**config.mk**
```make
export PLATFORM = ihp-sg13g2
export DESIGN_NAME = hopfield_trainer
export DESIGN_NICKNAME = d
export VERILOG_FILES = /design/src/rtl/hopfield_pkg.sv /design/src/rtl/hopfield_hebb_term.sv /design/src/rtl/hopfield_trainer.sv
export SDC_FILE = /design/constraint.sdc
export NUM_CORES = 1
export LEC_CHECK = 0
export ABC_CLOCK_PERIOD_IN_PS = 2000
export BUFFER_PORTS_ARGS = -buffer_cell sg13g2_buf_2
export CORE_MARGIN = 20
export CORE_UTILIZATION = 40
export DETAILED_ROUTE_END_ITERATION = 12
export GPL_TIMING_DRIVEN = 0
export PLACE_DENSITY = 0.67
export SLEW_MARGIN = 10
export SYNTH_ARGS = -nofsm -noshare
export SYNTH_HDL_FRONTEND = slang
export SYNTH_HIERARCHICAL = 1
export SYNTH_SLANG_ARGS = --single-unit
```
**constraint.sdc**
```tcl
create_clock -name clk -period 2 [get_ports clk]
set_input_delay 0.4 -clock clk [delete_from_list [all_inputs] [get_ports clk]]
set_output_delay 0.4 -clock clk [all_outputs]
set_load 0.03 [all_outputs]
```
**src/rtl/hopfield_pkg.sv**
```systemverilog
// Shared definitions for the Hopfield trainer and recall stages.
package hopfield_pkg;

    localparam int NN   = 25;
    localparam int NPAT = 5;
    localparam int WW   = 4;
    localparam int AW   = $clog2(NN * NN);
    localparam int CW   = $clog2(NPAT + 1);
    localparam int KW   = $clog2(NN);

    typedef logic signed [WW-1:0] weight_t;
    typedef logic [NN-1:0]        pattern_t;

    typedef enum logic [1:0] {
        IDLE,
        CALC,
        DONE
    } trn_state_t;

endpackage

```
**src/rtl/hopfield_hebb_term.sv**
```systemverilog
// Combinational Hebbian term for one (k,m) pair over the first i_count stored patterns.
module hopfield_hebb_term
    import hopfield_pkg::*;
(
    input  logic [NPAT*NN-1:0] i_pats,
    input  logic [CW-1:0]      i_count,
    input  logic [KW-1:0]      i_k,
    input  logic [KW-1:0]      i_m,
    output logic [WW-1:0]      o_weight
);

    logic [NPAT-1:0] w_eq;
    logic [CW-1:0]   w_matches;

    for (genvar g = 0; g < NPAT; g++) begin : g_slot
        pattern_t w_pat;
        assign w_pat   = i_pats[g*NN +: NN];
        assign w_eq[g] = (w_pat[i_k] == w_pat[i_m]) && (CW'(g) < i_count);
    end

    // Each stored pattern contributes +1 on agreement and -1 otherwise.
    assign w_matches = CW'($countones(w_eq));
    assign o_weight  = WW'(w_matches) + WW'(w_matches) - WW'(i_count);

endmodule

```
**src/rtl/hopfield_trainer.sv**
```systemverilog
// Collects training patterns and streams the Hebbian weight matrix, one entry per clock.
// Build option: HOPFIELD_ZERO_DIAG_EN forces the k==m entries to zero.
module hopfield_trainer
    import hopfield_pkg::*;
(
    input  logic          clk,
    input  logic          rst,
    input  logic          pat_valid,
    output logic          pat_ready,
    input  logic [NN-1:0] pat_data,
    input  logic          clear,
    input  logic          start,
    output logic          busy,
    output logic          done,
    output logic          wr_en,
    output logic [AW-1:0] wr_addr,
    output logic [WW-1:0] wr_data,
    output logic [CW-1:0] pat_count
);

    trn_state_t         r_state;
    logic [NPAT*NN-1:0] r_pats;
    logic [CW-1:0]      r_count;
    logic [KW-1:0]      r_k;
    logic [KW-1:0]      r_m;
    logic [AW-1:0]      r_idx;
    logic               r_busy;
    logic               r_done;
    logic               r_wr_en;
    logic [AW-1:0]      r_wr_addr;
    logic [WW-1:0]      r_wr_data;

    logic               w_accept;
    logic [WW-1:0]      w_term;
    logic [WW-1:0]      w_wdata;

    assign pat_ready = (r_state == IDLE) && (r_count < CW'(NPAT)) && !clear;
    assign w_accept  = pat_valid && pat_ready;

    hopfield_hebb_term u_term (
        .i_pats   (r_pats),
        .i_count  (r_count),
        .i_k      (r_k),
        .i_m      (r_m),
        .o_weight (w_term)
    );

`ifdef HOPFIELD_ZERO_DIAG_EN
    assign w_wdata = (r_k == r_m) ? '0 : w_term;
`else
    assign w_wdata = w_term;
`endif

    // Pattern contents need no reset; only slots below r_count are ever used.
    always_ff @(posedge clk) begin
        for (int j = 0; j < NPAT; j++) begin
            if (w_accept && (r_count == CW'(j))) begin
                r_pats[j*NN +: NN] <= pat_data;
            end
        end
    end

    always_ff @(posedge clk or negedge rst) begin
        if (!rst) begin
            r_state   <= IDLE;
            r_count   <= '0;
            r_k       <= '0;
            r_m       <= '0;
            r_idx     <= '0;
            r_busy    <= 1'b0;
            r_done    <= 1'b0;
            r_wr_en   <= 1'b0;
            r_wr_addr <= '0;
            r_wr_data <= '0;
        end else begin
            case (r_state)
                IDLE: begin
                    if (clear) begin
                        r_count <= '0;
                    end else begin
                        if (w_accept) begin
                            r_count <= r_count + CW'(1);
                        end
                        if (start) begin
                            r_state <= CALC;
                            r_k     <= '0;
                            r_m     <= '0;
                            r_idx   <= '0;
                        end
                    end
                end
                CALC: begin
                    r_busy    <= 1'b1;
                    r_wr_en   <= 1'b1;
                    r_wr_addr <= r_idx;
                    r_wr_data <= w_wdata;
                    r_idx     <= r_idx + AW'(1);
                    if (r_m == KW'(NN - 1)) begin
                        r_m <= '0;
                        if (r_k == KW'(NN - 1)) begin
                            r_state <= DONE;
                        end else begin
                            r_k <= r_k + KW'(1);
                        end
                    end else begin
                        r_m <= r_m + KW'(1);
                    end
                end
                DONE: begin
                    // Held for two cycles so busy covers the done pulse.
                    if (!r_done) begin
                        r_done  <= 1'b1;
                        r_wr_en <= 1'b0;
                    end else begin
                        r_done  <= 1'b0;
                        r_busy  <= 1'b0;
                        r_state <= IDLE;
                    end
                end
                default: r_state <= IDLE;
            endcase
        end
    end

    assign busy      = r_busy;
    assign done      = r_done;
    assign wr_en     = r_wr_en;
    assign wr_addr   = r_wr_addr;
    assign wr_data   = r_wr_data;
    assign pat_count = r_count;

endmodule
```
# --- Word-level counts from Yosys, hierarchy flattened ---
# Cells that the tools add are included.
totals:
  output_inout_bits: 21
  wordCells: 121
  ff_bits: 167
  input_bits: 30
op_classes:
  reduce_logical: 25
  eq_ne: 20
  n_lt_le_gt_ge: 8
  addsub: 10
  muxes: 43
op_table:
  columns: ["cell", "count"]
  rows:
  - ["binary-select mux 1 bit (select 5 bit)", 10]
  - ["two-way mux 5 bit", 5]
  - ["two-way mux 10 bit", 2]
  - ["one-hot mux 10 bit (2 select lines)", 1]
  - ["one-hot mux 5 bit (2 select lines)", 2]
  - ["!= test 2 bit (second input constant)", 7]
  - ["logical AND 1 bit", 13]
  - ["two-way mux 1 bit", 13]
  - ["less-than comparator 5 x 6 -> 1 bit (second input constant)", 2]
  - ["adder 10 x 1 -> 10 bit (second input constant)", 1]
  - ["adder 5 x 1 -> 5 bit (second input constant)", 2]
  - ["equality test 5 bit (second input constant)", 2]
  - ["two-way mux 2 bit", 5]
  - ["AND reduction 5 bit", 2]
  - ["equality test 3 x 2 -> 1 bit (second input constant)", 2]
  - ["less-than comparator 1 x 3 -> 1 bit (first input constant)", 2]
  - ["less-than comparator 2 x 3 -> 1 bit (first input constant)", 2]
  - ["two-way mux 3 bit", 2]
  - ["one-hot mux 2 bit (3 select lines)", 1]
  - ["AND reduction 2 bit", 3]
  - ["nonzero test 2 bit", 3]
  - ["equality test 1 bit", 5]
  - ["adder 1 x 1 -> 2 bit", 2]
  - ["adder 3 x 3 -> 4 bit", 1]
  - ["other kinds (15)", 16]

# --- Longest topological paths before layout ---
# Gate-level depths: netlist (run 1).
logic_depth:
  word_depth: 9
  depth_mapped: 16
  mapped_depth_nobuf: 12

# --- Cells and area by module ---
# Netlist (run 1), hierarchy kept.
modules_own_cells:
  columns: ["mod", "n_inst", "cells_each", "seq_area_each_um2", "area_each_um2"]
  rows:
  - ["hopfield_trainer", 1, 483, 8181.1, 12604.5]
  - ["hopfield_hebb_term", 1, 297, 0.0, 4815.0]

# --- Worst setup path after synthesis (run 1) ---
# Ideal clock, no wire load.
synth_timing:
  kind: "register to register"
  start: "register r_m[2]"
  end: "register r_wr_data[2], in the netlist wr_data[2]"
  period_less_slack_ps: 2039
  path_slack_ps: -39
  n_path_buf: 2
  path_stages_with_launch: 15
  arrival_ps: 1917
  required_ps: 1878
  setup_ps: 122
  path_cell_list: "dfrbpq_1 > buf_4 > buf_4 > mux4_1 > a22oi_1 > nand2_1 > o21ai_1 > xnor2_1 > nor2_2 > xnor2_1 > nand2_1 > a21o_1 > and3_2 > xor2_1 > mux2_1"
synth_between:
  elab_chain_len: 9
  word_cells_on_any_way: 26
  cone_classes: "add/sub (6); eq/ne (5); mux (10); reduce/logical (5)"
synth_rtl:
  columns: ["element", "line", "source"]
  rows:
  - ["from (decl)", "hopfield_trainer.sv:25", "logic [KW-1:0] r_m;"]
  - ["from (signal assigned)", "hopfield_trainer.sv:106", "r_m <= r_m + KW'(1);"]
  - ["binary-select mux 1 bit (select 5 bit)", "hopfield_hebb_term.sv:18", "assign w_eq[g] = (w_pat[i_k] == w_pat[i_m]) && (CW'(g) < i_count);"]
  - ["two-way mux 1 bit (not written as such)", "hopfield_hebb_term.sv:18", null]
  - ["equality test 1 bit", "hopfield_hebb_term.sv:18", null]
  - ["logical AND 1 bit", "hopfield_hebb_term.sv:18", null]
  - ["adder 1 x 1 -> 2 bit (not written as such)", "hopfield_hebb_term.sv:22", "assign w_matches = CW'($countones(w_eq));"]
  - ["adder 3 bit (not written as such)", "hopfield_hebb_term.sv:22", null]
  - ["adder 3 x 1 -> 3 bit (not written as such) *", "hopfield_hebb_term.sv:22", null]
  - ["adder 3 x 3 -> 4 bit *", "hopfield_hebb_term.sv:23", "assign o_weight = WW'(w_matches) + WW'(w_matches) - WW'(i_count);"]
  - ["subtractor 4 x 3 -> 4 bit *", "hopfield_hebb_term.sv:23", null]
  - ["named net w_term[2]", "hopfield_trainer.sv:34", "logic [WW-1:0] w_term;"]
  - ["to (signal assigned)", "hopfield_trainer.sv:96", "r_wr_data <= w_wdata;"]
  - ["to (decl)", "hopfield_trainer.sv:31", "logic [WW-1:0] r_wr_data;"]
# The timed path passes the listed nets; every way through them passes the cells marked *. The select of a mux whose other input is x is not followed.
# A chain may end at the register's enable or synchronous reset.

# --- Final worst setup path (run 1) ---
layout_timing:
  start: "register r_m[0]"
  end: "register r_wr_data[2], in the netlist wr_data[2]"
# The elaborated chain is that of the path after synthesis.

==> results.toml, run 1 <==
[floorplanning]
die_y_um = 248.7
taps = 0
coreArea_um2 = 42520
fp.dieW_um = 248.7
dieArea_um2 = 61840
rows = 54
floorplan.initialDensity_pct = 40.97
io_pins = 51

[drt]
metal2_length_um = 17980
drt_drc_violations_left = 0
vias = 6997
vias_per_cell = 6.402
wl_metal3_um = 16280
drt_pass1_iterations = 4
drtIter0Drc = 347
routedWlPerCell_um = 32.63
routed_wl_um = 35660
postRouteAntennaNets = 0
wl_metal4_um = 1406

[cts]
cts.sinks = 167
insertion_delay_ns = 0.38
cts_tree = "built"
cts.path.max_buffers = 3
cts_root_buf = "buf_8"
clk_pin_slew_worst_paths_ns = 0.03
cts_max_level = 5
numCtsBuffers = 49
postCtsHoldBufs = 0

[place]
post-place-ws_ns = -1.092
placedInstanceArea_um2 = 19160
place_congestion = 0.4963
dp_hpwl_um = 26990
port_buffers = 50

[synthesis]
ys_warn_count = 4
yosysSeqAreaShare_pct = 46.97
synth_area_per_cell_um2 = 22.33
synth_area_leaders = "dfrbpq_1, mux2_1, mux4_1"
synth_flop_cell = "dfrbpq_1"
yosys-top-cells-count = "mux2_1, dfrbpq_1, nand2_1"
synth_area_um2 = 17420
yosysTopAreaCell = "dfrbpq_1"
yosysTopAreaCellShare_pct = 46.97
synth-seq-cells = 167
synth.most_common_cell = "mux2_1"
syn_inst = 780
synth_cell_type_count = 38

[worst_setup_path]
crit_family = "simple AND/OR/NAND/NOR gates"
cp.depth = 15
r2r-start = "r_m[0]"
worstReg2RegEnd = "wr_data[2]"
crit_arrival_ns = 2.62
reg2reg_slack_ns = -0.36
crit_type = "reg2reg"
r2r_cells = 15
critPathLaunchType = "flip-flop"
worstPathRequired_ns = 2.26
critical_path_buf_inv_count = 3
crit_fanout = 8
worst_setup_path_end_kind = "flip-flop"
setup.worst_path.start = "r_m[0]"
cpPeakStageDelay_ns = 0.25
crit_end = "wr_data[2]"
path_cells = "buf_8 -> buf_8 -> mux4_1 -> a22oi_1 -> nand4_1 -> o21ai_1 -> xnor2_1 -> xor2_1 -> nand3_1 -> nand3_1 -> buf_4 -> a21o_1 -> and3_2 -> xor2_1 -> mux2_1"
cp_slowest_cell = "xor2_1"

[final_layout]
multi_input_area_um2 = 8011
stdcell_area_um2 = 21380
register_area_um2 = 8190
fin_nets = 1116
syn_to_final_growth_pct = 22.71
num-fill-cells = 2309
antenna_cells = 0
layout-drive-gt1-share_pct = 17.75

[hold_path]
hp-class = "in2reg"

[global_routing]
grt_max_degree = 17
grt_pass1_wl_um = 54250
overflow = 0
antenna_found_initial = 0
grt_use_total_pct = 7.812
first_global_vias = 7280

[sta]
finalHoldViolCount = 0
worst_slack_ns = -0.3647
fin_crit_sh_pct = 118.2
setup_viol = 3
max_freq_mhz = 422.9
slew_viol_final = 0
fin_hold_ws_ns = 0.2196
tns_ns = -1.033
worst_pin_slew_ns = 0.3867
fin_crit_ns = 2.365
fin_skew_ns = 0.008951
drv_fanout = 1
slew_headroom_pct = 84.58
rsz0062_at_grt = "true"

[status]
status = "finished, violations left"
violations = "max-fanout violations, negative setup slack"

[power_and_ir_drop]
p_per_area_nw_per_um2 = 377.3
vdd_ir_drop_max_uv = 7196
power.leakage_nw = 1486

[job]
drv_cap = 0
## how the worst min path moves through the flow
stage / start / end / slack (ns) / cells past startpoint
finish: clear / pat_count[2] / 0.22 / 2
global placement: wr_addr[0] / wr_addr[0] / 0.29 / 2
floorplan: r_idx[9] / wr_addr[9] / 0.29 / 2
global route: clear / pat_count[2] / 0.19 / 2
detailed placement: wr_addr[0] / wr_addr[0] / 0.29 / 2
CTS: clear / pat_count[2] / 0.18 / 2
## cell families after synthesis
logic type	count (synthesis)	share of synthesized area, %
buffers and inverters	79	7.468
and+or+nand+nor	195	10.23
AOI/OAI and AO/OA	99	5.788
xor gates and xnor gates	15	1.250
DFF	167	46.97
other	1	0.04166
muxes	224	28.26
## power breakdown
| part | switching (mW) | total, mW | internal, mW |
|---|---|---|---|
| clock | 1.14 | 3.54 | 2.39 |
| sequential | 0 | 4.44 | 4.44 |
| combinational | 0.0677 | 0.0859 | 0.0180 |
## stage by stage
| stage | power, mW | utilization (%) | std cells |
|---|---|---|---|
| 5_1_grt | 8.256 | 50.27 | 1093 |
| 2_1_floorplan | 4.505 | - | 904 |
| 3_5_place_dp | 4.562 | 45.07 | 1006 |
| 3_3_place_gp | 4.559 | 44.18 | 954 |
| 4_1_cts | 8.102 | 50.15 | 1091 |
| 6_report | 8.065 | 50.27 | 1093 |
## timing repair
item                       in CTS  in global routing
setup buffers                  29                  2
setup endpoints to repair       3                  3
gates cloned                    0                  0
pin swaps                      26                 11
gates resized for setup        68                  6
## layer usage
layer   share of wire (%)  track usage, %  vias to the layer above
Metal1                  -               -                     3557
Metal2                 50           18.94                     3219
Metal3                 46           12.82                      219
Metal4                3.9          0.1490                        2
Metal5             0.0084               0                        -
## cell type report
class	instances	share of cell area, %
clock buffer	51	7.105
timing repair buffer	133	6.477
inverter	16	0.4159
multi-input combinational	533	37.48
buffer	61	5.789
sequential	167	38.32
clock inverter	7	0.1783
tie	125	4.244
## registers in the layout, indices dropped and copies added, names as in the netlist
name       cells
pat_count      3
r_state        2
r_pats       125
wr_addr       10
wr_en          1
busy           1
r_m            5
r_k            5
wr_data        4
done           1
r_idx         10
## placed cells by master, fill, tap and decap left out, types with 6 or more instances in the layout
cell / instances
a21o_1: 13
a21oi_1: 24
a221oi_1: 7
a22oi_1: 14
and2_1: 10
buf_1: 74
buf_16: 32
buf_2: 67
buf_4: 17
buf_8: 55
dfrbpq_1: 162
inv_1: 22
mux2_1: 181
mux4_1: 43
nand2_1: 46
nand2b_1: 19
nand3_1: 23
nand4_1: 12
nor2_1: 25
nor2b_1: 9
nor3_1: 12
nor4_1: 6
nor4_2: 6
o21ai_1: 38
tiehi: 125
xnor2_1: 10
Note: power is estimated with default switching activity, not from simulation.
==> inputs of run 2 (changes only) <==
CTS_BUF_LIST = sg13g2_buf_16   (was default)
==> run 2 against run 1 <==
The run still ends with max-fanout violations, negative setup slack unresolved. Critical path depth unchanged. Largest cell class unchanged. Via count increased by 0.97%. Global-route usage rose by 0.051 points. Flip-flop and latch count unchanged. Cell area rose by 3.7%.
==> results.toml, run 2 (same netlist as run 1, synthesis figures left out) <==
[global_routing]
first_global_vias = 7271
metal3_usage_pct = 12.89
overflow = 0
use_metal4_pct = 0.03549
grt_use_total_pct = 7.864
grt_max_degree = 17
metal2_usage_pct = 19.20
antenna_found_initial = 0
gr-max-usage-layer = "Metal2"
grt_pass1_wl_um = 54630

[sta]
setup_viol = 3
slew_headroom_pct = 84.68
slew_viol_final = 0
worst_slack_ns = -0.3800
finalHoldViolCount = 0
drv_fanout = 1
fin_crit_sh_pct = 119.0
fin_crit_ns = 2.380
rsz0062_at_grt = "true"
max_freq_mhz = 420.2
worst_pin_slew_ns = 0.3840
fin_skew_ns = 0.002982

[cts]
cts_tree = "built"
cts.sinks = 167
clk_pin_slew_worst_paths_ns = 0.02
cts_root_buf = "buf_16"
cts.path.max_buffers = 3
postCtsHoldBufs = 0
cts_max_level = 5
insertion_delay_ns = 0.29
numCtsBuffers = 49

[drt]
vias = 7065
drt_pass1_iterations = 4
drt_drc_violations_left = 0
drtIter0Drc = 314
routedWlPerCell_um = 32.63
routed_wl_um = 35860
vias_per_cell = 6.429
postRouteAntennaNets = 0

[power_and_ir_drop]
p_seq_share_pct = 47.1
p_int_mw = 8.026
power.leakage_nw = 1458
p_sw_mw = 1.410
swShare_pct = 14.94
pwr-share-clk_pct = 52.0
vdd_ir_drop_max_uv = 8773
power_mw = 9.438
p_per_area_nw_per_um2 = 425.9
combPwrFrac_pct = 0.9

[final_layout]
layout-drive-gt1-share_pct = 17.74
final_common_cell = "mux2_1"
syn_to_final_growth_pct = 27.20
fin_nets = 1122
top_register = "r_pats"
largest_reg_flops = 125
finish.utilization_pct = 52.11
mostFrequentLayoutCells = "mux2_1, dfrbpq_1, tiehi"
fin_cells = 1099
antenna_cells = 0

[worst_setup_path]
r2r-start = "r_m[0]"
setup.worst_path.start = "r_m[0]"
crit_fanout = 8
worst_setup_path_end_kind = "flip-flop"
crit_type = "reg2reg"
worstPathRequired_ns = 2.17
critPathLaunchType = "flip-flop"
crit_arrival_ns = 2.55

[floorplanning]
fp.dieW_um = 248.7
io_pins = 51
die_y_um = 248.7
rows = 54
floorplan.initialDensity_pct = 40.97
dieArea_um2 = 61840
taps = 0
coreArea_um2 = 42520

[hold_path]
hp-class = "reg2reg"
hp-start = "done"

[place]
dp.cells = 1006
dp_hpwl_um = 26990
port_buffers = 50
place_congestion = 0.4963

[status]
violations = "max-fanout violations, negative setup slack"
status = "finished, violations left"

[job]
drv_cap = 0
## run 2: cell types whose count changed in the layout (fill, tap and decap cells not counted)
cell and change:
buf_2 -1, buf_1 +3, and2_1 +1, buf_8 -32, and2_2 -1, buf_16 +33, buf_4 +1, nand2_1 -1
inv_1 +2, nand2_2 +1
## run 2: worst paths after layout
path | to | slack [ns] | cells past startpoint
max | wr_data[2] | -0.38 | 15
min | done | 0.30 | 1
max reg2reg | wr_data[2] | -0.38 | 15
min reg2reg | done | 0.30 | 1
max in group asynchronous | wr_addr[1] | 1.23 | 3
min in group asynchronous | r_state[1] | 0.44 | 2
## run 2: metal layers
layer   up-vias  wire, um
Metal1     3562         -
Metal2     3284     18120
Metal3      219     16350
Metal5        -         0
Metal4        0      1390
## run 2: layout make-up
cell class,instances,area (um2)
tie,125,907.2
inverter,16,88.91
clock buffer,49,2223
clock inverter,9,48.99
sequential,167,8190
multi-input combinational,533,8012
buffer,61,1237
fill,2261,20360
timing repair buffer,139,1450
## run 2: worst max-delay path: stages, from the launching register on
cell	delay, ns
dfrbpq_2	0.22
buf_8	0.09
buf_8	0.09
mux4_1	0.25
a22oi_1	0.11
nand4_1	0.21
o21ai_1	0.09
xnor2_1	0.18
xor2_1	0.26
nand3_1	0.17
nand3_1	0.07
buf_4	0.11
a21o_1	0.07
and3_2	0.15
xor2_1	0.10
mux2_1	0.10
## run 2: timing repair
| item | 4_1_cts | 5_1_grt |
|---|---|---|
| pin swaps | 25 | 16 |
| setup buffers | 29 | 9 |
| gates resized for setup | 68 | 7 |
| setup endpoints to repair | 3 | 3 |
## run 2: power by group through the flow
stage | registers, mW | logic (mW) | clock network (mW)
global placement | 4.48 | 0.0796 | 0
detailed placement | 4.48 | 0.0832 | 0
global route | 4.45 | 0.0995 | 5.09
floorplan | 4.48 | 0.0248 | 0
CTS | 4.45 | 0.0834 | 4.94
finish | 4.45 | 0.0858 | 4.90
## run 2: through the flow
step	instance area (um2)	hold slack, ns	setup WS (ns)	setup TNS (ns)
floorplan	18330	0.2851	-0.009266	-0.009266
global placement	18790	0.2911	-0.3790	-1.034
detailed placement	19160	0.2935	-1.092	-3.167
CTS	22050	0.2685	-0.2773	-0.7746
global route	22160	0.2841	-0.5212	-1.496
finish	22160	0.2987	-0.3800	-1.073
==> inputs of run 3 (changes only) <==
ABC_CLOCK_PERIOD_IN_PS = 2340   (was 2000)
CORE_ASPECT_RATIO = 1.5   (was default)
PLACE_DENSITY = 0.65   (was 0.67)
SLEW_MARGIN = default   (was 10)
clock period = 2.34 ns   (was 2 ns; I/O delays follow)
==> run 3 against run 2 <==
The flow still finishes with violations (max-fanout violations, negative setup slack). Sequential power decreased by 15%. Hold slack got worse by 0.0043 ns. Setup slack improved by 0.34 ns. Count of clock-buffer cells in the layout unchanged. Utilization increased by 0.49 points. Register-to-register slack improved by 0.34 ns. Largest power group unchanged. Die area increased by 0.56%. Via count increased by 1.9%. Flip-flop and latch count unchanged. Global-route usage increased by 0.27 points. Maximum frequency decreased by 0.14%.
==> results.toml, run 3 (same netlist as run 1, synthesis figures left out) <==
[sta]
slew_headroom_pct = 86.99
fin_crit_sh_pct = 101.9
fin_skew_ns = 0.01650
setup_viol = 3
finalHoldViolCount = 0
fin_crit_ns = 2.383
fin_hold_ws_ns = 0.2944
rsz0062_at_grt = "true"
drv_fanout = 1
slew_viol_final = 0
worst_slack_ns = -0.04335
worst_pin_slew_ns = 0.3263
tns_ns = -0.07514
max_freq_mhz = 419.6

[worst_setup_path]
cp_slowest_cell = "or4_1"
setup.worst_path.start = "r_k[0]"
crit_fanout = 8
cp.depth = 16
worst_setup_path_end_kind = "flip-flop"
path_cells = "buf_8 -> buf_16 -> buf_16 -> mux2_1 -> o21ai_1 -> or4_1 -> a22oi_1 -> xnor2_1 -> xor2_1 -> buf_1 -> nand3_1 -> nand3_1 -> a21o_1 -> and3_2 -> xor2_1 -> mux2_1"
worstPathRequired_ns = 2.52
crit_family = "simple AND/OR/NAND/NOR gates"
crit_type = "reg2reg"
r2r-start = "r_k[0]"
cpPeakStageDelay_ns = 0.26
critical_path_buf_inv_count = 4
r2r_cells = 16
critPathLaunchType = "flip-flop"
crit_arrival_ns = 2.56

[cts]
cts.path.max_buffers = 3
numCtsBuffers = 49
cts_max_level = 5
cts.sinks = 167
cts_tree = "built"
insertion_delay_ns = 0.30
postCtsHoldBufs = 0
clk_pin_slew_worst_paths_ns = 0.02
cts_root_buf = "buf_16"

[power_and_ir_drop]
power.leakage_nw = 1446
vdd_ir_drop_max_uv = 4175
p_per_area_nw_per_um2 = 361.5

[drt]
routed_wl_um = 38110
vias_per_cell = 6.540
vias = 7200
routedWlPerCell_um = 34.61
postRouteAntennaNets = 0
drt_drc_violations_left = 0
drtIter0Drc = 531
drt_pass1_iterations = 5

[global_routing]
grt_pass1_wl_um = 56220
overflow = 0
first_global_vias = 7276
grt_use_total_pct = 8.137
grt_max_degree = 17
antenna_found_initial = 0

[place]
place_congestion = 0.5027
placedInstanceArea_um2 = 19150
dp_hpwl_um = 28830
port_buffers = 50
post-place-ws_ns = -0.9954

[floorplanning]
taps = 0
floorplan.initialDensity_pct = 41.09
fp.dieW_um = 210.4
coreArea_um2 = 42390
die_y_um = 295.6
io_pins = 51
dieArea_um2 = 62190
rows = 66

[final_layout]
final_common_cell = "mux2_1"
finish.utilization_pct = 52.60
stdcell_area_um2 = 22300
mostFrequentLayoutCells = "mux2_1, dfrbpq_1, tiehi"
top_register = "r_pats"
syn_to_final_growth_pct = 28.00
largest_reg_flops = 125
fin_nets = 1126
layout-drive-gt1-share_pct = 17.89
antenna_cells = 0

[status]
status = "finished, violations left"
violations = "max-fanout violations, negative setup slack"

[hold_path]
hp-start = "wr_addr[9]"
hold_path_depth = 2
hp-class = "reg2reg"

[job]
drv_cap = 0
-- run 3: worst reg2reg max path, delay by kind of cell, from the launching register on --
| kind | cells | stage delay [ns] |
|---|---|---|
| XOR/XNOR | 3 | 0.56 |
| flip-flops | 1 | 0.19 |
| multiplexers | 2 | 0.23 |
| buffers and inverters | 4 | 0.37 |
| AO/OA/AOI/OAI | 3 | 0.29 |
| AND/OR/NAND/NOR | 4 | 0.64 |
-- run 3: report_power, final --
group | internal (mW) | switching, mW | total, mW
logic | 0.0154 | 0.0598 | 0.0753
registers | 3.80 | 0 | 3.80
clock network | 3.04 | 1.14 | 4.18
total | 6.86 | 1.20 | 8.06
-- run 3: final timing paths --
kind	end	slack [ns]
min in group asynchronous	wr_data[2]	0.71
setup / recovery	wr_data[2]	-0.04
setup reg to reg	wr_data[2]	-0.04
max in group asynchronous	r_idx[2]	1.28
hold / removal	wr_addr[9]	0.29
hold reg to reg	wr_addr[9]	0.29
-- run 3: final cells by class --
type | instances | area [um2]
Fill cell | 2232 | 20090
Multi-Input combinational cell | 533 | 8005
Tie cell | 125 | 907.2
Clock buffer | 49 | 2223
Clock inverter | 7 | 38.10
Inverter | 16 | 88.91
Buffer | 60 | 1201
Sequential cell | 167 | 8190
Timing Repair Buffer | 144 | 1644
-- run 3: through the flow --
step | std cells | total power, mW
floorplan | 904 | 3.850
global placement | 954 | 3.897
detailed placement | 1006 | 3.900
CTS | 1089 | 8.087
global route | 1101 | 8.230
finish | 1101 | 8.061
-- run 3: what timing repair did --
action | in CTS | in global routing
pin swaps | 24 | 19
gates resized for setup | 66 | 20
setup endpoints to repair | 3 | 3
setup buffers | 30 | 12
-- run 3: metal layers --
layer	routed length (um)	vias up	GRT usage, %
Metal5	19	-	0
Metal4	3220	8	1.127
Metal3	14370	310	11.01
Metal2	20500	3309	21.73
Metal1	-	3573	-
